### config.mk
export PLATFORM = asap7
export DESIGN_NAME = lsu_rmw_master
export DESIGN_NICKNAME = d
export VERILOG_FILES = /design/src/rtl/lsu_rmw_master.sv
export SDC_FILE = /design/constraint.sdc
export NUM_CORES = 1
export LEC_CHECK = 0
export BUFFER_PORTS_ARGS = -buffer_cell BUFx2_ASAP7_75t_R
export CORE_AREA = 2 2 14 20.1
export CORNER = TC
export CTS_BUF_LIST = BUFx2_ASAP7_75t_R BUFx4_ASAP7_75t_R BUFx8_ASAP7_75t_R
export CTS_CLUSTER_SIZE = 28
export DETAILED_ROUTE_END_ITERATION = 12
export DIE_AREA = 0 0 16 22.1
export GPL_TIMING_DRIVEN = 0
export HOLD_SLACK_MARGIN = 5.0
export PLACE_DENSITY = 0.65
export RECOVER_POWER = 50
export SETUP_SLACK_MARGIN = 50.0
export SLEW_MARGIN = 20
export SYNTH_ARGS = -nofsm -noshare
export SYNTH_HDL_FRONTEND = slang
export SYNTH_SLANG_ARGS = --single-unit
### constraint.sdc
# times in ps, capacitances in fF
create_clock -name iClk -period 290 [get_ports iClk]
set_clock_uncertainty 20 [all_clocks]
set_input_delay 58 -clock iClk [delete_from_list [all_inputs] [get_ports iClk]]
set_output_delay 58 -clock iClk [all_outputs]
set_load 2 [all_outputs]
### src/rtl/lsu_rmw_master.sv
// Load/store unit for a word-wide RAM with a registered read address.
// Sub-word stores are done as read-modify-write. Optional counters: LSU_PERF_EN.
module lsu_rmw_master #(
   parameter int ADDRWIDTH = 6,
   parameter int DATAWIDTH = 32
) (
   input  logic                   iClk,
   input  logic                   iRst_n,
   input  logic                   iReq,
   input  logic                   iWe,
   input  logic [2:0]             iFunct3,
   input  logic [ADDRWIDTH+1:0]   iAddr,
   input  logic [DATAWIDTH-1:0]   iWData,
   output logic                   oBusy,
   output logic                   oDone,
   output logic                   oErr,
   output logic [DATAWIDTH-1:0]   oRData,
   output logic                   oRamWR,
   output logic [ADDRWIDTH-1:0]   oRamAddress,
   output logic [DATAWIDTH-1:0]   oRamWriteData,
`ifdef LSU_PERF_EN
   output logic [15:0]            oLoadCnt,
   output logic [15:0]            oStoreCnt,
   output logic [15:0]            oErrCnt,
`endif
   input  logic [DATAWIDTH-1:0]   iRamReadData
);

   typedef enum logic [2:0] {
      IDLE,
      ADDR,
      DATA,
      WRITE,
      RESP
   } state_t;

   state_t state, state_n;

   logic        we_q;
   logic [2:0]  f3_q;
   logic [1:0]  off_q;
   logic [15:0] wd_q;
   logic        err_q;

   logic        acc;
   logic        f3_bad;
   logic        mis;
   logic        bad;
   logic        is_sw;

   logic [7:0]           lane_b;
   logic [15:0]          lane_h;
   logic [DATAWIDTH-1:0] ext;
   logic [DATAWIDTH-1:0] mrg;

   // Request decode: legality and alignment of the incoming access
   always_comb begin
      acc    = (state == IDLE) && iReq;
      f3_bad = iWe ? (iFunct3[2] || (iFunct3[1:0] == 2'b11))
                   : ((iFunct3 == 3'b011) || (iFunct3[2:1] == 2'b11));
      mis    = ((iFunct3[1:0] == 2'b01) && iAddr[0]) ||
               ((iFunct3[1:0] == 2'b10) && (iAddr[1:0] != 2'b00));
      bad    = f3_bad || mis;
      is_sw  = iWe && (iFunct3[1:0] == 2'b10);
   end

   // State register
   always_ff @(posedge iClk or negedge iRst_n) begin
      if (!iRst_n) state <= IDLE;
      else         state <= state_n;
   end

   // Next-state logic; SW skips the read, errors go straight to RESP
   always_comb begin
      state_n = state;
      unique case (state)
         IDLE: begin
            if (acc) begin
               if (bad)        state_n = RESP;
               else if (is_sw) state_n = WRITE;
               else            state_n = ADDR;
            end
         end
         ADDR:    state_n = DATA;
         DATA:    state_n = we_q ? WRITE : RESP;
         WRITE:   state_n = RESP;
         RESP:    state_n = IDLE;
         default: state_n = IDLE;
      endcase
   end

   // Status outputs decoded from state so reset clears them at once
   always_comb begin
      oBusy  = (state != IDLE);
      oDone  = (state == RESP);
      oErr   = (state == RESP) && err_q;
      oRamWR = (state == WRITE);
   end

   // Lane select, load extension and store merge
   always_comb begin
      unique case (off_q)
         2'd0:    lane_b = iRamReadData[7:0];
         2'd1:    lane_b = iRamReadData[15:8];
         2'd2:    lane_b = iRamReadData[23:16];
         default: lane_b = iRamReadData[31:24];
      endcase
      lane_h = off_q[1] ? iRamReadData[31:16] : iRamReadData[15:0];
      unique case (f3_q)
         3'b000:  ext = {{24{lane_b[7]}}, lane_b};
         3'b001:  ext = {{16{lane_h[15]}}, lane_h};
         3'b100:  ext = {24'h0, lane_b};
         3'b101:  ext = {16'h0, lane_h};
         default: ext = iRamReadData;
      endcase
      mrg = iRamReadData;
      if (f3_q[1:0] == 2'b00) begin
         unique case (off_q)
            2'd0:    mrg[7:0]   = wd_q[7:0];
            2'd1:    mrg[15:8]  = wd_q[7:0];
            2'd2:    mrg[23:16] = wd_q[7:0];
            default: mrg[31:24] = wd_q[7:0];
         endcase
      end else begin
         if (off_q[1]) mrg[31:16] = wd_q;
         else          mrg[15:0]  = wd_q;
      end
   end

   // Request capture on accept, read data capture in DATA
   always_ff @(posedge iClk or negedge iRst_n) begin
      if (!iRst_n) begin
         we_q          <= 1'b0;
         f3_q          <= 3'b000;
         off_q         <= 2'b00;
         wd_q          <= 16'h0;
         err_q         <= 1'b0;
         oRamAddress   <= '0;
         oRamWriteData <= '0;
         oRData        <= '0;
      end else begin
         if (acc) begin
            we_q        <= iWe;
            f3_q        <= iFunct3;
            off_q       <= iAddr[1:0];
            wd_q        <= iWData[15:0];
            err_q       <= bad;
            oRamAddress <= iAddr[ADDRWIDTH+1:2];
            if (is_sw && !bad) oRamWriteData <= iWData;
         end
         if (state == DATA) begin
            if (we_q) oRamWriteData <= mrg;
            else      oRData        <= ext;
         end
      end
   end

`ifdef LSU_PERF_EN
   // Saturating transaction counters, bumped in RESP
   always_ff @(posedge iClk or negedge iRst_n) begin
      if (!iRst_n) begin
         oLoadCnt  <= 16'h0;
         oStoreCnt <= 16'h0;
         oErrCnt   <= 16'h0;
      end else if (state == RESP) begin
         if (err_q) begin
            if (oErrCnt != 16'hFFFF) oErrCnt <= oErrCnt + 16'd1;
         end else if (we_q) begin
            if (oStoreCnt != 16'hFFFF) oStoreCnt <= oStoreCnt + 16'd1;
         end else begin
            if (oLoadCnt != 16'hFFFF) oLoadCnt <= oLoadCnt + 16'd1;
         end
      end
   end
`endif

endmodule

### asap7_excerpts/config.mk
# From asap7/config.mk (excerpt)
# The design's config.mk overrides what is set with ?=.
export DONT_USE_CELLS          = *x1p*_ASAP7* *xp*_ASAP7*
export DONT_USE_CELLS          += SDF* ICG*
export MIN_ROUTING_LAYER       ?= M2
export MIN_CLK_ROUTING_LAYER   ?= M4
export MAX_ROUTING_LAYER       ?= M7
### asap7_excerpts/tech.lef
# From asap7/lef/asap7_tech_1x_201209.lef (excerpt)
LAYER M2
  TYPE ROUTING ;
  DIRECTION HORIZONTAL ;
  WIDTH 0.018 ;
  PITCH 0.045 0.036 ;
END M2
LAYER M3
  TYPE ROUTING ;
  DIRECTION VERTICAL ;
  PITCH 0.036 ;
  WIDTH 0.018 ;
END M3
LAYER M4
  TYPE ROUTING ;
  DIRECTION HORIZONTAL ;
  PITCH 0.048 ;
  WIDTH 0.024 ;
END M4
LAYER M5
  TYPE ROUTING ;
  DIRECTION VERTICAL ;
  PITCH 0.048 ;
  WIDTH 0.024 ;
END M5
LAYER M6
  TYPE ROUTING ;
  DIRECTION HORIZONTAL ;
  PITCH 0.064 ;
  WIDTH 0.032 ;
END M6
LAYER M7
  TYPE ROUTING ;
  DIRECTION VERTICAL ;
  PITCH 0.064 ;
  WIDTH 0.032 ;
  TYPE ROUTING ;
  DIRECTION VERTICAL ;
END M7
# From asap7/lef/asap7sc7p5t_28_R_1x_220121a.lef (excerpt)
SITE asap7sc7p5t
  CLASS CORE ;
  SIZE 0.054 BY 0.270 ;
END asap7sc7p5t
### asap7_excerpts/setRC.tcl
# From asap7/setRC.tcl (excerpt)
# kohm/um and fF/um, for estimates until the routed wires are extracted.
set_layer_rc -layer M2 -resistance 4.62311E-02 -capacitance 1.84542E-01
set_layer_rc -layer M3 -resistance 3.63251E-02 -capacitance 1.53955E-01
set_layer_rc -layer M4 -resistance 2.03083E-02 -capacitance 1.89434E-01
set_layer_rc -layer M5 -resistance 1.93005E-02 -capacitance 1.71593E-01
set_layer_rc -layer M6 -resistance 1.18619E-02 -capacitance 1.76146E-01
set_layer_rc -layer M7 -resistance 1.25311E-02 -capacitance 1.47030E-01
set_wire_rc -signal -resistance 3.23151E-02 -capacitance 1.73323E-01
set_wire_rc -clock -resistance 5.13971E-02 -capacitance 1.44549E-01
### asap7_excerpts/cells.lib
/* Parts of the Liberty data used for synthesis and timing (excerpt, values as in the source).
   Cells: for some kinds of gate, the type with the most instances after synthesis of the first run.
   It also covers part of the worst setup path after synthesis of the first run. Delay tables are
   given for some arcs of that path. Of an arc's conditions, only those that set its delay on the
   path are kept. Further tables are examples, with their first few index points only. All files
   have the units and conditions of the first. Everything else is left out. */
/* asap7/lib/NLDM/asap7sc7p5t_AO_RVT_TT_nldm_211120.lib.gz */
library (asap7sc7p5t_AO_RVT_TT_nldm_211120) {
  delay_model : table_lookup;
  capacitive_load_unit (1,ff);
  leakage_power_unit : "1pW";
  time_unit : "1ps";
  voltage_unit : "1V";
  nom_temperature : 25;
  nom_voltage : 0.7;
  operating_conditions (PVT_0P7V_25C) {
    process : 1;
    temperature : 25;
    voltage : 0.7;
  }
  cell (AO21x1_ASAP7_75t_R) {
    area : 0.08748;
    leakage_power () {
      value : 121.333;
    }
    pin (Y) {
      direction : output;
      function : "(A1 * A2) + (B)";
    }
    pin (A1) {
      direction : input;
      capacitance : 0.556025;
    }
    pin (A2) {
      direction : input;
      capacitance : 0.57002;
    }
    pin (B) {
      direction : input;
      capacitance : 0.570737;
    }
  }
}
/* asap7/lib/NLDM/asap7sc7p5t_INVBUF_RVT_TT_nldm_220122.lib.gz */
library (asap7sc7p5t_INVBUF_RVT_TT_nldm_211120) {
  cell (INVx1_ASAP7_75t_R) {
    area : 0.04374;
    leakage_power () {
      value : 51.1588;
    }
    pin (Y) {
      direction : output;
      function : "!A";
    }
    pin (A) {
      direction : input;
      capacitance : 0.619928;
    }
  }
}
/* asap7/lib/NLDM/asap7sc7p5t_OA_RVT_TT_nldm_211120.lib.gz */
library (asap7sc7p5t_OA_RVT_TT_nldm_211120) {
  lu_table_template (delay_template_7x7_x1) {
    variable_1 : input_net_transition;
    variable_2 : total_output_net_capacitance;
  }
  cell (OA211x2_ASAP7_75t_R) {
    area : 0.11664;
    pin (Y) {
      direction : output;
      function : "(A1 * B * C) + (A2 * B * C)";
      timing () {
        related_pin : "C";
        timing_sense : positive_unate;
        timing_type : combinational;
        when : "(A1 * A2 * B)";
        cell_fall (delay_template_7x7_x1) {
          index_1 ("5, 10, 20, 40, 80, 160, 320");
          index_2 ("1.44, 2.88, 5.76, 11.52, 23.04, 46.08, 92.16");
          values ( \
            "37.0058, 41.0607, 47.5157, 58.1901, 77.7215, 115.512, 190.652", \
            "38.6479, 42.7264, 49.1665, 59.8445, 79.4002, 117.215, 192.336", \
            "42.104, 46.1781, 52.5883, 63.3702, 82.926, 120.724, 195.861", \
            "49.774, 53.8421, 60.2916, 71.0875, 90.6308, 128.458, 203.58", \
            "64.0913, 68.2256, 74.6866, 85.4773, 104.973, 142.811, 217.838", \
            "86.499, 91.0953, 98.195, 109.334, 129.061, 166.855, 241.953", \
            "118.42, 123.889, 131.769, 143.737, 163.894, 201.632, 276.585" \
          );
        }
      }
    }
    pin (A1) {
      direction : input;
      capacitance : 0.488092;
    }
    pin (A2) {
      direction : input;
      capacitance : 0.516908;
    }
    pin (B) {
      direction : input;
      capacitance : 0.393812;
    }
    pin (C) {
      direction : input;
      capacitance : 0.404454;
    }
  }
}
/* asap7/lib/NLDM/asap7sc7p5t_SEQ_RVT_TT_nldm_220123.lib */
library (asap7sc7p5t_SEQ_RVT_TT_nldm_220123) {
  lu_table_template (delay_template_7x7) {
    variable_1 : input_net_transition;
    variable_2 : total_output_net_capacitance;
  }
  power_lut_template (passive_power_template_7x1) {
    variable_1 : input_transition_time;
  }
  cell (DFFASRHQNx1_ASAP7_75t_R) {
    area : 0.37908;
    leakage_power () {
      value : 288.555;
    }
    pin (QN) {
      direction : output;
      function : "IQN";
      timing () {
        related_pin : "CLK";
        timing_sense : non_unate;
        timing_type : rising_edge;
        cell_rise (delay_template_7x7) {
          index_1 ("5, 10, 20, 40, 80, 160, 320");
          index_2 ("0.72, 1.44, 2.88, 5.76, 11.52, 23.04, 46.08");
          values ( \
            "51.286, 56.4726, 65.0016, 79.1087, 103.387, 149.391, 240.437", \
            "53.0107, 58.1956, 66.7304, 80.8384, 105.117, 151.12, 242.151", \
            "56.3661, 61.5683, 70.0939, 84.197, 108.496, 154.343, 245.679", \
            "61.9452, 67.1315, 75.668, 89.7751, 114.05, 160.054, 251.087", \
            "69.8395, 75.034, 83.5705, 97.6775, 121.97, 167.944, 259.157", \
            "80.5917, 85.7686, 94.3048, 108.414, 132.658, 178.637, 269.669", \
            "94.6007, 99.7828, 108.309, 122.414, 146.703, 192.672, 283.54" \
          );
        }
      }
    }
    pin (CLK) {
      direction : input;
      capacitance : 0.462899;
      internal_power () {
        when : "(!D * !RESETN * !SETN * !QN)";
        rise_power (passive_power_template_7x1) {
          index_1 ("5, 10, 20");
          values ( \
            "0.267014, 0.264108, 0.259228" \
          );
        }
      }
    }
    pin (D) {
      direction : input;
      capacitance : 0.561679;
    }
    pin (RESETN) {
      direction : input;
      capacitance : 0.73979;
    }
    pin (SETN) {
      direction : input;
      capacitance : 1.07945;
    }
    ff (IQN,IQNN) {
      clear : "!SETN";
      clocked_on : "CLK";
      next_state : "!D";
      preset : "!RESETN";
    }
  }
}
/* asap7/lib/NLDM/asap7sc7p5t_SIMPLE_RVT_TT_nldm_211120.lib.gz */
library (asap7sc7p5t_SIMPLE_RVT_TT_nldm_211120) {
  cell (OR3x1_ASAP7_75t_R) {
    area : 0.08748;
    leakage_power () {
      value : 98.7865;
    }
    pin (Y) {
      direction : output;
      function : "(A) + (B) + (C)";
    }
    pin (A) {
      direction : input;
      capacitance : 0.591509;
    }
    pin (B) {
      direction : input;
      capacitance : 0.553062;
    }
    pin (C) {
      direction : input;
      capacitance : 0.553348;
    }
  }
}
# Cells and area after synthesis of the first run, for the excerpt's cell types
# synth_cell_usage
cell_type,count,total_area_um2
DFFASRHQNx1,96,36.392
INVx1,90,3.937
AO21x1,68,5.949
OR3x1,57,4.986
OA211x2,27,3.149
types not in the excerpt (26),295,29.904
all cells,633,84.316

# Cell delays on the worst setup path before layout of the first run
# OpenSTA, ideal clock, no wires.
# synth_launch
path_kind,register to register
launch_clk_at_ps,0.0
# synth_path_arcs
cell_type,pins,edges,in_slew_ps,load_cap_fF,cell_delay_ps,t_out_ps
DFFASRHQNx1,CLK -> QN,rise -> rise,0.0,0.53,48.2,48.2
BUFx2,A -> Y,rise -> rise,17.2,6.12,31.4,79.6
AND4x1,C -> Y,rise -> rise,30.5,2.60,43.5,123.2
AND5x1,C -> Y,rise -> rise,30.8,2.79,51.9,175.1
BUFx3,A -> Y,rise -> rise,34.2,5.92,31.0,206.1
NAND2x1,B -> Y,rise -> fall,21.9,0.40,9.1,215.2
OA211x2,C -> Y,fall -> fall,10.1,1.13,37.8,253.0
AOI21x1,B -> Y,fall -> rise,14.5,0.56,12.5,265.5
# synth_path_end
t_arrival_ps,265.5
t_required_ps,247.2
setup_slack_ps,-18.3

==> summary.md, run 1 <==
The run gives 84.3 um2 as the synthesized cell area. Number of nets in the final layout: 1,150. The post-layout minimum cycle time came out at 322 ps. For this run, asynchronously set or reset flops after synthesis account for 100%.

The synthesis-to-layout area growth was 54.1%; the number of remaining DRC errors was 0. The tree is rooted in a BUFx4. Data arrives at the worst endpoint at 365 ps.

Power spread over the standard cell area amounts to 22,400 nW/um2. The logs give 173 for the first-iteration detailed-routing DRC count and 0.00492 V for the maximum vdd ir drop. Counting cells, the worst reg-to-reg path comes to 8.

The fraction of layout instances using a drive strength above 1 was 49.8%. Setup repair after global routing could not meet its margin everywhere. The number of antenna diodes in the final layout is 0. Setup violations remaining at the end of the flow were counted as 59. Cell with the largest stage delay on the worst path: DFFASRHQNx1. Leaving out fill and tap cells, the most frequent cell in the layout is BUFx2.

After clock tree synthesis, the clock-pin slew on the worst setup and hold paths is 30 ps. The run finished, with violations left. Along the worst path, the maximum fanout reaches 5.

The worst hold path passes through 3 cells. The area of the core region is 213 um2. The number of clock buffers inserted by TritonCTS is 9, and the synthesized area divided by synthesized cell count is 0.133 um2. For this configuration, the core starts out at a cell density of 39.6%. Entering global routing, the biggest net connects 46 pins.

The number of global-route vias before repair is 7,108. The final period utilization is 111%. After synthesis, the largest area contributor takes up 43.2% of total cell area. In this run the static leakage power is 115 nW.

In this run the critical register-to-register path is launched from f3_q[0]. The worst setup path category was reg2reg. The commonest register cell after synthesis is DFFASRHQNx1. The die is 16 um wide.

DFFASRHQNx1 takes more of the synthesized area than any other cell. In this run the most critical hold path is launched from iWData[31]. The total of max-cap violations is 0. The first global-routing pass estimated 4140 um of wire. The run gives 31 as the distinct cell type count after synthesis. The die span in y came out at 22.1 um.

After detailed placement, the design holds a cell count of 1,014. The share of power burned in the clock network was 8.0%; the clock tree buffer depth was 2. The tools report the level count of the clock H-tree as 3. The reg-to-reg endpoint is oRData[18]. Net switching is 38.2% of the power. Traced cell by cell, the critical path runs through BUFx6f -> OA211x2 -> OA211x2 -> AO21x2 -> OA211x2 -> BUFx6f -> BUFx6f -> OR3x1. In the layout the commonest cells are BUFx2, BUFx3, DFFASRHQNx1, TIEHIx1, INVx1. The clock reaches the later pin of the worst-skew pair after 69 ps. The run gives 1.80 mW as the internal power component.

The worst-case setup margin in the final layout came out at -31.9 ps. The tools report the synthesized instance count as 633. The critical path startpoint category was a register. Die area: 354 um2. The tools report the clock sink total as 96. The maximum achievable frequency is 3110 MHz, and the number of ports placed on the die boundary is 153.

Together, buffers and inverters on the worst path number 3. The average wire per cell in the routed design works out to 2.33 um. Per report_power, the combinational group accounts for 65.2% of the total. Summed over all nets, the half-perimeter wirelength after detailed placement is 2120 um. The number of warnings issued by yosys is 1. Critical path's top delay family: compound AO/OA/AOI/OAI gates.

The max-slew violation count is 0, and the placer's final routability congestion estimate is 0.595. In this run the remaining antenna-violating nets after routing total 0. The data required time of the worst path is 333 ps. The final core utilization is 61.1%, and the final standard cell count with taps included and fillers excluded is 1,208. In this run, synthesis produced a sequential element count of 96. The worst min-delay path class is in2reg. For the pin with the worst max-slew slack, the measured transition is 223 ps. The vias per cell was 6.52; the via count was 7,876.

Final number of hold-violating endpoints: 0. After detailed routing, the M4 layer carries 243 um of wire. The share of the Yosys chip area taken by registers is 43.2%. The worst pin sits at a relative slew slack of 30.2%.

The tools report the destination of the worst hold path as oRamWriteData[31]. The total power after layout is 2.92 mW, and the longest individual stage delay on the worst path is 65 ps. Kind of capture point of the worst setup path: a register. TritonCTS built the clock tree. The logs give 0 for the global-route congestion overflow total and 1.11 mW for the net switching power. By area the synthesized netlist is led by DFFASRHQNx1, AO21x1, OR3x1. The setup check on the worst reg-to-reg path leaves a slack of -32 ps.

In the global route stage, overall resource usage came out at 9.47%. Wire segments on M3 add up to 1420 um in the final route. For this block, wires on M2 add up to 928 um. Input and output buffers added on the ports amount to 152.

The initialized floorplan defines 66 standard-cell rows. The share of total power dissipated in sequential elements is 26.8%. Before antenna repair, the detailed router went through 4 iterations. The checks that failed: negative setup slack. The final layout contains routed wiring with a total length of 2810 um.
[timing repair]
| action | CTS | global route |
|---|---|---|
| endpoints found under the setup margin | 167 | 169 |
| gates cloned | 11 | 1 |
| endpoints found under the hold margin | 56 | 9 |
| pin swaps | 55 | 21 |
| resized for setup | 204 | 20 |
| hold buffers | 61 | 9 |
| setup buffers | 76 | 20 |
[tightest hold or removal path: stages]
cell	delay, ps
BUFx2	15
OR3x1	25
AND3x1	16
[state kept, by name, summed over array words and instances, names as in the netlist]
signal         flops
off_q              2
oRamAddress        6
wd_q              16
oRamWriteData     32
oRData            32
err_q              1
we_q               1
f3_q               3
state              3
[power by group through the flow]
stage	sequential, mW	clock, mW	combinational, mW
after detailed placement	0.789	0	1.38
after global placement	0.788	0	1.37
after global routing	0.792	0.247	1.98
final	0.782	0.232	1.90
after floorplan	0.764	0	1.06
after CTS	0.782	0.234	1.83
[through the flow]
step | area [um2] | setup TNS [ps] | hold WS, ps | setup slack, ps
5_1_grt | 130 | -1187 | 5.29 | -35.1
3_3_place_gp | 105 | -809 | 42.4 | -34.1
2_1_floorplan | 90.3 | -193 | 16.8 | -18.0
4_1_cts | 127 | -730 | 5.31 | -28.7
3_5_place_dp | 106 | -823 | 42.8 | -35.2
6_report | 130 | -869 | 8.95 | -31.9
[final cells by class]
type                    instances  area [um2]
tie cells                      96        4.20
plain buffers                  49        7.30
fillers                      1200        82.7
inverters                      90        4.16
flip-flops and latches         96        36.4
well taps                     132        3.85
clock buffers                  12        1.44
multi-input cells             397        42.0
clock inverters                 4       0.321
repair buffers                332        30.3
[worst max path at each step]
stage            start          to  slack (ps)  cells past startpoint
2_1_floorplan  f3_q[0]  oRData[22]         -18                      8
3_3_place_gp   f3_q[0]  oRData[31]         -34                      8
3_5_place_dp   f3_q[0]  oRData[31]         -35                      8
4_1_cts        f3_q[0]  oRData[20]         -29                      8
5_1_grt        f3_q[0]  oRData[18]         -35                      8
6_report       f3_q[0]  oRData[18]         -32                      8
[layer usage]
metal	vias up	GRT usage, %	share of wire (%)
M3	506	19.9	50
M1	2960	-	-
M7	-	0	0
M5	2	5.25	8.0
M2	4289	18.4	33
M6	0	0	0
M4	119	2.65	8.6
[cells in the mapped netlist, types with 2 or more instances]
cell          n
AO21x1       68
OA22x2        9
AND4x1        7
INVx1        90
AND2x2       24
AOI211x1      2
BUFx2        41
AO221x1       7
NOR2x1       36
AO32x1        7
OA211x2      27
OAI21x1      12
BUFx6f        2
BUFx3         5
OR3x1        57
NAND2x1      32
DFFASRHQNx1  96
AO22x1       15
OR4x1         4
AND3x1       31
OA21x2       35
AOI221x1      5
OAI22x1       8
AOI21x1       6
[logic make-up after synthesis]
logic type,Yosys count,synth area share (%)
flip-flops,96,43.2
buffers and inverters,139,9.39
other,1,0.0519
AO/OA/AOI/OAI,203,26.9
AND/OR/NAND/NOR,194,20.5
(Power assumes the default switching activity.)
==> run 2, diff against run 1 <==
==> constraint.sdc (replaced) <==
# times in ps, capacitances in fF
create_clock -name iClk -period 290 [get_ports iClk]
set_clock_uncertainty 20 [all_clocks]
set_input_delay 43.5 -clock iClk [delete_from_list [all_inputs] [get_ports iClk]]
set_output_delay 43.5 -clock iClk [all_outputs]
set_load 2 [all_outputs]
==> run 2 against run 1 <==
Net effect:
- the flow still finishes with violations (negative setup slack)
- combinational power down 6%
- routed wire length grew 3.7%
- worst setup slack improved by 9.9 ps
- clock-buffer cell count did not move
- die area unchanged
- first-iteration DRC count rose by 9.2%
- register-to-register slack improved by 9.9 ps
- critical path depth stayed put
- via count grew 3.3%
- worst hold slack worse by 3.2 ps
- global-route usage grew 0.087 points
- sequential power is essentially flat
- critical endpoint is now oRData[27]
- largest power group unchanged
==> summary.md, run 2 (same netlist as run 1, synthesis figures left out) <==
The tools report the final number of hold-violating endpoints as 0 (unchanged). The tools report the worst hold path startpoint as iWData[19]. The worst setup path is of the reg2reg kind. STA classifies the critical path startpoint as a register.

The clock sink total came out at 96 (unchanged). The level count of the clock H-tree came out at 3 (unchanged). The tools report the area of the core region as 213 um2 (unchanged).

The tools report the starting density of the core as 39.6% (unchanged). The areal power density over the cells is 21,600 nW/um2 (-4.0%). The wire length of the first global-routing pass is 4190 um (+1.3%), and the antenna diode instance count is 0 (unchanged).

Setup repair after global routing could not meet its margin everywhere. Fraction of layout instances using a drive strength above 1: 49.4% (-0.36 points). The final sum of negative setup slack is -552 ps (+316 ps), and the buffers plus inverters on the worst setup path is 3 (unchanged). The die span in y was 22.1 um (unchanged). The tools report the static leakage as 112 nW (-3.1%). The startpoint identified for the worst register-to-register timing path is f3_q[0]. In this run the critical register-to-register path is captured at oRData[27]. The maximum achievable frequency was 3210 MHz (+3.2%).

Clock slew seen by the registers of the worst setup and hold paths: 27 ps (-3 ps). Placer's final routability congestion estimate: 0.614 (+3.3%). The depth of the most critical reg-to-reg path is 8 (unchanged), and the global-route congestion overflow total is 0 (unchanged). The setup slack of the worst register-to-register path is -22 ps (+10 ps). The tools report the total of max-cap violations as 0 (unchanged). The tools report the first-iteration detailed-routing DRC count as 189 (+9.2%).

The largest registers in the layout are oRData (32), oRamWriteData (32), wd_q (16). The logs give 9.56% (+0.087 points) for the total routing resource utilization after global routing and 4 (unchanged) for the number of detailed-route iterations in the first pass. The M4 layer wire length in the routed design was 267 um (+9.9%). The maximum vdd ir drop is 0.00511 V (+3.9%), and the average wire per cell in the routed design is 2.39 um (+2.5%).

The run gives 9 (unchanged) as the number of clock buffers inserted by TritonCTS. The run finished, with violations left. The tools report the standard-cell row count as 66 (unchanged). The horizontal die dimension is 16 um (unchanged). The root buffer cell chosen for the clock tree is BUFx4. Count of buffers from port buffering: 152 (unchanged). The sum of net half-perimeters after detailed placement was 2140 um (+1.1%); the via count was 8,137 (+3.3%). The run gives 129 um2 (-0.83%) as the cell area after layout.

The number of nets in the final layout is 1,167 (+1.5%), and the critical path data arrival time is 355 ps (-10 ps). The worst hold path terminates at oRamWriteData[19]. The number of nets with antenna violations after routing is 0 (unchanged), and the maximum fanout along the worst path is 5 (unchanged). TritonCTS built the clock tree. The number of stages on the worst hold path was 5 (+2); the headroom to the max-slew limit was 29.5% (-0.72 points). The final period utilization was 108% (-3.4 points). The vias per cell works out to 6.66 (+2.1%). The clock latency on the worst-skew pair came out at 68 ps (about the same). In the layout the commonest cells are BUFx2, DFFASRHQNx1, TIEHIx1. For the area of placed instances, the log shows 106 um2 (about the same). The kind of capture point of the worst setup path is a register. The run gives 5.73 ps (-3.22 ps) as the worst hold margin. The checks that failed: negative setup slack.

Final standard cell count with taps included and fillers excluded: 1,222 (+1.2%). Worst min-delay path class: in2reg. Clock tree buffer depth: 2 (unchanged). The most common cell after layout, fill and taps aside is BUFx2. The actual slew at the worst max-slew pin works out to 226 ps (+2.30 ps). The worst-case setup margin in the final layout came out at -22.0 ps (+9.92 ps). The wire length on M2 came out at 917 um (-1.2%). Total detailed-routing wirelength: 2920 um (+3.7%). The critical path's top delay family is compound AO/OA/AOI/OAI gates. Cell with the largest stage delay on the worst path: DFFASRHQNx1. The total power after layout is 2.78 mW (-4.8%). The logs give 0 (unchanged) for the max-slew violation count and 354 um2 (unchanged) for the die area.

The maximum number of pins on one net before global-route repair was 46 (unchanged). Traced cell by cell, the critical path runs through BUFx6f -> OA211x2 -> OA211x2 -> AO21x2 -> OA211x2 -> BUFx6f -> BUFx6f -> OR3x1. Setup-violating endpoint count in the final report: 55 (-6.8%). The tools report the data required time of the worst path as 333 ps (about the same).

The number of ports placed on the die boundary is 153 (unchanged). The post-layout minimum cycle time is 312 ps (-9.92 ps), and the longest individual stage delay on the worst path is 63 ps (about the same). The routed length on M3 came out at 1540 um (+8.5%).

The tools report the number of global-route vias before repair as 7,180 (+1.0%). Compared with the post-synthesis result, the final layout area differs by 52.9%. The number of remaining DRC errors was 0 (unchanged); the instance count after placement with tap cells included was 1,014 (unchanged).
-- run 2: changes by cell type in the layout (fill, tap and decap cells not counted), moves of 3 or more --
cell / change
BUFx2: +101
NOR2x1: +12
INVx4: -3
BUFx3: -84
BUFx6f: +6
NOR2x2: -12
-- run 2: what timing repair did --
item,CTS,global route
pin swaps,50,35
endpoints found under the setup margin,99,115
gates resized for setup,112,42
setup buffers,40,26
hold endpoints to repair,121,16
cloned,11,4
hold buffers,99,15
-- run 2: stage by stage --
step / util [%] / setup slack [ps]
global placement: 49.5 / -28.0
CTS: 58.4 / -21.5
global route: 60.6 / -25.6
finish: 60.6 / -22.0
floorplan: - / -18.0
detailed placement: 49.9 / -28.6
-- run 2: worst max path at each step --
stage             from    endpoint  depth (start not counted)  slack, ps
2_1_floorplan  f3_q[0]  oRData[22]                          8        -18
6_report       f3_q[0]  oRData[27]                          8        -22
3_5_place_dp   f3_q[0]  oRData[25]                          8        -29
3_3_place_gp   f3_q[0]  oRData[23]                          8        -28
4_1_cts        f3_q[0]  oRData[17]                          8        -21
5_1_grt        f3_q[0]  oRData[23]                          8        -26
-- run 2: layer usage --
layer | GRT usage (%) | up-vias | share of wire [%]
M1 | - | 2991 | -
M2 | 17.9 | 4410 | 31
M3 | 21.4 | 591 | 53
M4 | 2.77 | 141 | 9.2
M5 | 4.06 | 2 | 6.6
M6 | 0 | 2 | 0
M7 | 0.113 | - | 0.10
-- run 2: layout make-up --
class / count / area [um2]
tie: 96 / 4.20
multi-input combinational: 397 / 41.5
sequential: 96 / 36.4
fill: 1167 / 83.8
clock inverter: 1 / 0.0729
inverter: 90 / 4.11
tap: 132 / 3.85
buffer: 49 / 7.58
clock buffer: 12 / 1.24
timing repair buffer: 349 / 30.0
-- run 2: power by group --
| part | switching [mW] | total [mW] | internal [mW] | leakage (nW) |
|---|---|---|---|---|
| Combinational | 0.824 | 1.79 | 0.969 | 93.2 |
| Sequential | 0.133 | 0.784 | 0.651 | 16.8 |
| Clock | 0.124 | 0.200 | 0.0759 | 1.53 |
| Total | 1.08 | 2.78 | 1.70 | 112 |
-- run 2: worst reg2reg max path, stage delays in order, from the launching register on --
cell         delay, ps
DFFASRHQNx1         63
BUFx6f              22
OA211x2             34
OA211x2             36
AO21x2              28
OA211x2             35
BUFx6f              23
BUFx6f              20
OR3x1               26
==> run 3, diff against run 2 <==
--- a/config.mk
+++ b/config.mk
@@ -6,12 +6,12 @@
 export NUM_CORES = 1
 export LEC_CHECK = 0
 export BUFFER_PORTS_ARGS = -buffer_cell BUFx2_ASAP7_75t_R
-export CORE_AREA = 2 2 14 20.1
+export CORE_AREA = 1 1 13 19.1
 export CORNER = TC
 export CTS_BUF_LIST = BUFx2_ASAP7_75t_R BUFx4_ASAP7_75t_R BUFx8_ASAP7_75t_R
 export CTS_CLUSTER_SIZE = 28
 export DETAILED_ROUTE_END_ITERATION = 12
-export DIE_AREA = 0 0 16 22.1
+export DIE_AREA = 0 0 14 20.1
 export GPL_TIMING_DRIVEN = 0
 export HOLD_SLACK_MARGIN = 5.0
 export PLACE_DENSITY = 0.65
==> run 3 against run 2 <==
Net effect:
- the run still ends with negative setup slack unresolved
- fmax barely moved
- clock-buffer cell count fell by 2
- final cell count up 0.82%
- non-clock buffer count is 7 higher
- utilization increased by 0.30 points
- cell area up 0.50%
- largest cell class unchanged
- largest power group unchanged
- critical endpoint is now oRData[19]
- die area is 20% lower
- via count up 1.3%
- routed wire length decreased by 5.3%
==> summary.md, run 3 (same netlist as run 1, synthesis figures left out) <==
The tools report the wire length of the first global-routing pass as 3990 um (-4.8%). Most common cell after layout, fill and taps aside: BUFx2. The longest individual stage delay on the worst path was 64 ps (about the same); the global-route congestion overflow total was 0 (unchanged). The average wire per cell in the routed design came out at 2.24 um (-6.1%). The starting density of the core was 39.6% (unchanged); the net switching power was 1.09 mW (+0.77%). The run finished, with violations left. The destination of the worst hold path is oRData[1]. Worst setup path category: reg2reg. The die area came out at 281 um2 (-20%). The count of buffers from port buffering was 152 (unchanged); the actual slew at the worst max-slew pin was 206 ps (-19.6 ps). The final period utilization came out at 108% (about the same). The max-slew violation count is 0 (unchanged).

The clock latency on the worst-skew pair came out at 69 ps (about the same). Kind of capture point of the worst setup path: a register. The area of the core region was 213 um2 (unchanged). The clock slew seen by the registers of the worst setup and hold paths was 29 ps (+2 ps). The clock tree buffer depth is 2 (unchanged). The cell with the largest stage delay on the worst path is DFFASRHQNx1. Maximum vdd ir drop: 0.00502 V (-1.8%). The run gives 60.9% (+0.30 points) as the final core utilization. The top cell types in the final layout, fill and taps aside, are BUFx2, DFFASRHQNx1, TIEHIx1. The number of clock buffers inserted by TritonCTS is 9 (unchanged).

The switching portion of total power is 39.0% (+0.093 points). The run gives 3 (unchanged) as the level count of the clock H-tree. The run gives 0 (unchanged) as the final number of hold-violating endpoints.

The maximum number of pins on one net before global-route repair is 43 (-6.5%), and the vias per cell is 6.69 (+0.47%). The run gives 1.70 mW (+0.38%) as the internal power component. The data required time of the worst path was 334 ps (about the same). The depth of the most critical reg-to-reg path was 8 (unchanged); the placer's final routability congestion estimate was 0.619 (+0.83%). The reg-to-reg endpoint was oRData[19]. Setup repair after global routing could not meet its margin everywhere. The horizontal die dimension is 14 um (-13%). Total routing resource utilization after global routing: 11.5% (+1.9 points).

The run gives 35.6% (+6.1 points) as the headroom to the max-slew limit. The tools report the number of remaining DRC errors as 0 (unchanged). The antenna diode instance count came out at 0 (unchanged).

The maximum fanout along the worst path is 6 (+1), and the critical path data arrival time is 356 ps (about the same). The run gives 153 (unchanged) as the number of ports placed on the die boundary. The first-iteration detailed-routing DRC count was 197 (+4.2%). The tree is rooted in a BUFx4. The areal power density over the cells works out to 21,600 nW/um2 (about the same).

The run gives 4 (unchanged) as the number of detailed-route iterations in the first pass. Worst-case setup margin in the final layout: -21.8 ps (+0.161 ps). The signal on the critical path passes through BUFx6f -> OA211x2 -> OA211x2 -> AO21x2 -> OA211x2 -> BUFx6f -> BUFx6f -> OR3x1.

The run gives 1940 um (-9.1%) as the sum of net half-perimeters after detailed placement. The standard-cell row count was 66 (unchanged); the number of nets with antenna violations after routing was 0 (unchanged). The run gives 60 (+9.1%) as the setup-violating endpoint count in the final report. The clock sink total is 96 (unchanged). The setup slack of the worst register-to-register path is -22 ps (about the same). STA classifies the critical path startpoint as a register. For the total detailed-routing wirelength, the log shows 2760 um (-5.3%). In the final layout, the registers with the most flip-flops are oRData (32), oRamWriteData (32), wd_q (16).

The worst hold path startpoint is iRamReadData[25]. The number of stages on the worst hold path came out at 4 (-1). Post-layout minimum cycle time: 312 ps (-0.161 ps). The share of total power in combinational logic is 64.7% (about the same), and the via count is 8,242 (+1.3%).

The fraction of layout instances using a drive strength above 1 came out at 49.9% (+0.46 points). The share of power burned in the clock network came out at 7.2% (about the same). Worst min-delay path class: in2reg.

The die span in y was 20.1 um (-9.0%). TritonCTS built the clock tree. The static leakage came out at 112 nW (+0.38%).

The checks that failed: negative setup slack. The total of max-cap violations was 0 (unchanged); the synthesis-to-layout area growth was 53.6%. The run gives 7,369 (+2.6%) as the number of global-route vias before repair. Critical register-to-register path startpoint: f3_q[0].

The number of nets in the final layout was 1,174 (+0.60%). The tools report the maximum achievable frequency as 3210 MHz (about the same). The total power after layout was 2.79 mW (+0.53%); the sequential cell fraction of total power was 28.1% (about the same).
-- run 3: changes by cell type in the layout (fill, tap and decap cells not counted), moves of 2 or more --
cell	delta
INVx2	+5
NAND2x2	-2
NAND2x1	+2
BUFx3	+2
BUFx4f	+3
-- run 3: worst max path at each step --
stage | slack (ps) | cells after the start | end | from
after floorplan | -18 | 8 | oRData[22] | f3_q[0]
after global placement | -27 | 8 | oRData[29] | f3_q[0]
after detailed placement | -28 | 8 | oRData[23] | f3_q[0]
after CTS | -21 | 8 | oRData[18] | f3_q[0]
after global routing | -25 | 8 | oRData[18] | f3_q[0]
final | -22 | 8 | oRData[19] | f3_q[0]
-- run 3: area by class of cell --
class,instances,area (um2)
multi-input combinational,397,41.3
inverter,90,4.13
clock inverter,6,0.423
clock buffer,10,0.991
fill,1144,83.1
tie,96,4.20
tap,132,3.85
timing repair buffer,356,30.5
buffer,49,7.74
sequential,96,36.4
-- run 3: critical path: cells and delay by family, from the launching register on --
kind	cells	cell delay, ps
AND/OR/NAND/NOR	1	29
AO/OA/AOI/OAI	4	131
flip-flops	1	64
buffers and inverters	3	63
-- run 3: repair_timing --
| action | 4_1_cts | 5_1_grt |
|---|---|---|
| cloned | 8 | 7 |
| setup endpoints to repair | 97 | 118 |
| setup buffers | 39 | 29 |
| endpoints found under the hold margin | 164 | 17 |
| pin swaps | 47 | 58 |
| resized for setup | 95 | 65 |
| hold buffers | 102 | 17 |
-- run 3: metrics by stage --
stage | worst slack, ps | instance area (um2) | setup TNS, ps | hold WS (ps) | std cells
final | -21.8 | 130 | -584 | 6.16 | 1232
after global routing | -24.7 | 130 | -822 | 4.33 | 1232
after CTS | -20.5 | 123 | -529 | 5.01 | 1179
after detailed placement | -28.0 | 106 | -509 | 33.6 | 1014
after global placement | -27.3 | 105 | -473 | 42.3 | 1012
after floorplan | -18.0 | 90.3 | -194 | 2.34 | 728
-- run 3: power by group through the flow --
stage                     Sequential, mW  Combinational, mW  Clock [mW]
after floorplan                    0.764               1.06           0
after global placement             0.790               1.35           0
after detailed placement           0.791               1.36           0
after CTS                          0.779               1.61       0.202
after global routing               0.793               1.87       0.213
final                              0.786               1.81       0.202
-- run 3: layer usage --
| layer | track usage [%] | vias to the layer above | routed length [um] |
|---|---|---|---|
| M1 | - | 3009 | - |
| M2 | 23.4 | 4481 | 872 |
| M3 | 24.9 | 633 | 1450 |
| M4 | 3.25 | 119 | 294 |
| M5 | 4.40 | 0 | 144 |
| M6 | 0 | 0 | 0 |
| M7 | 0 | - | 0 |
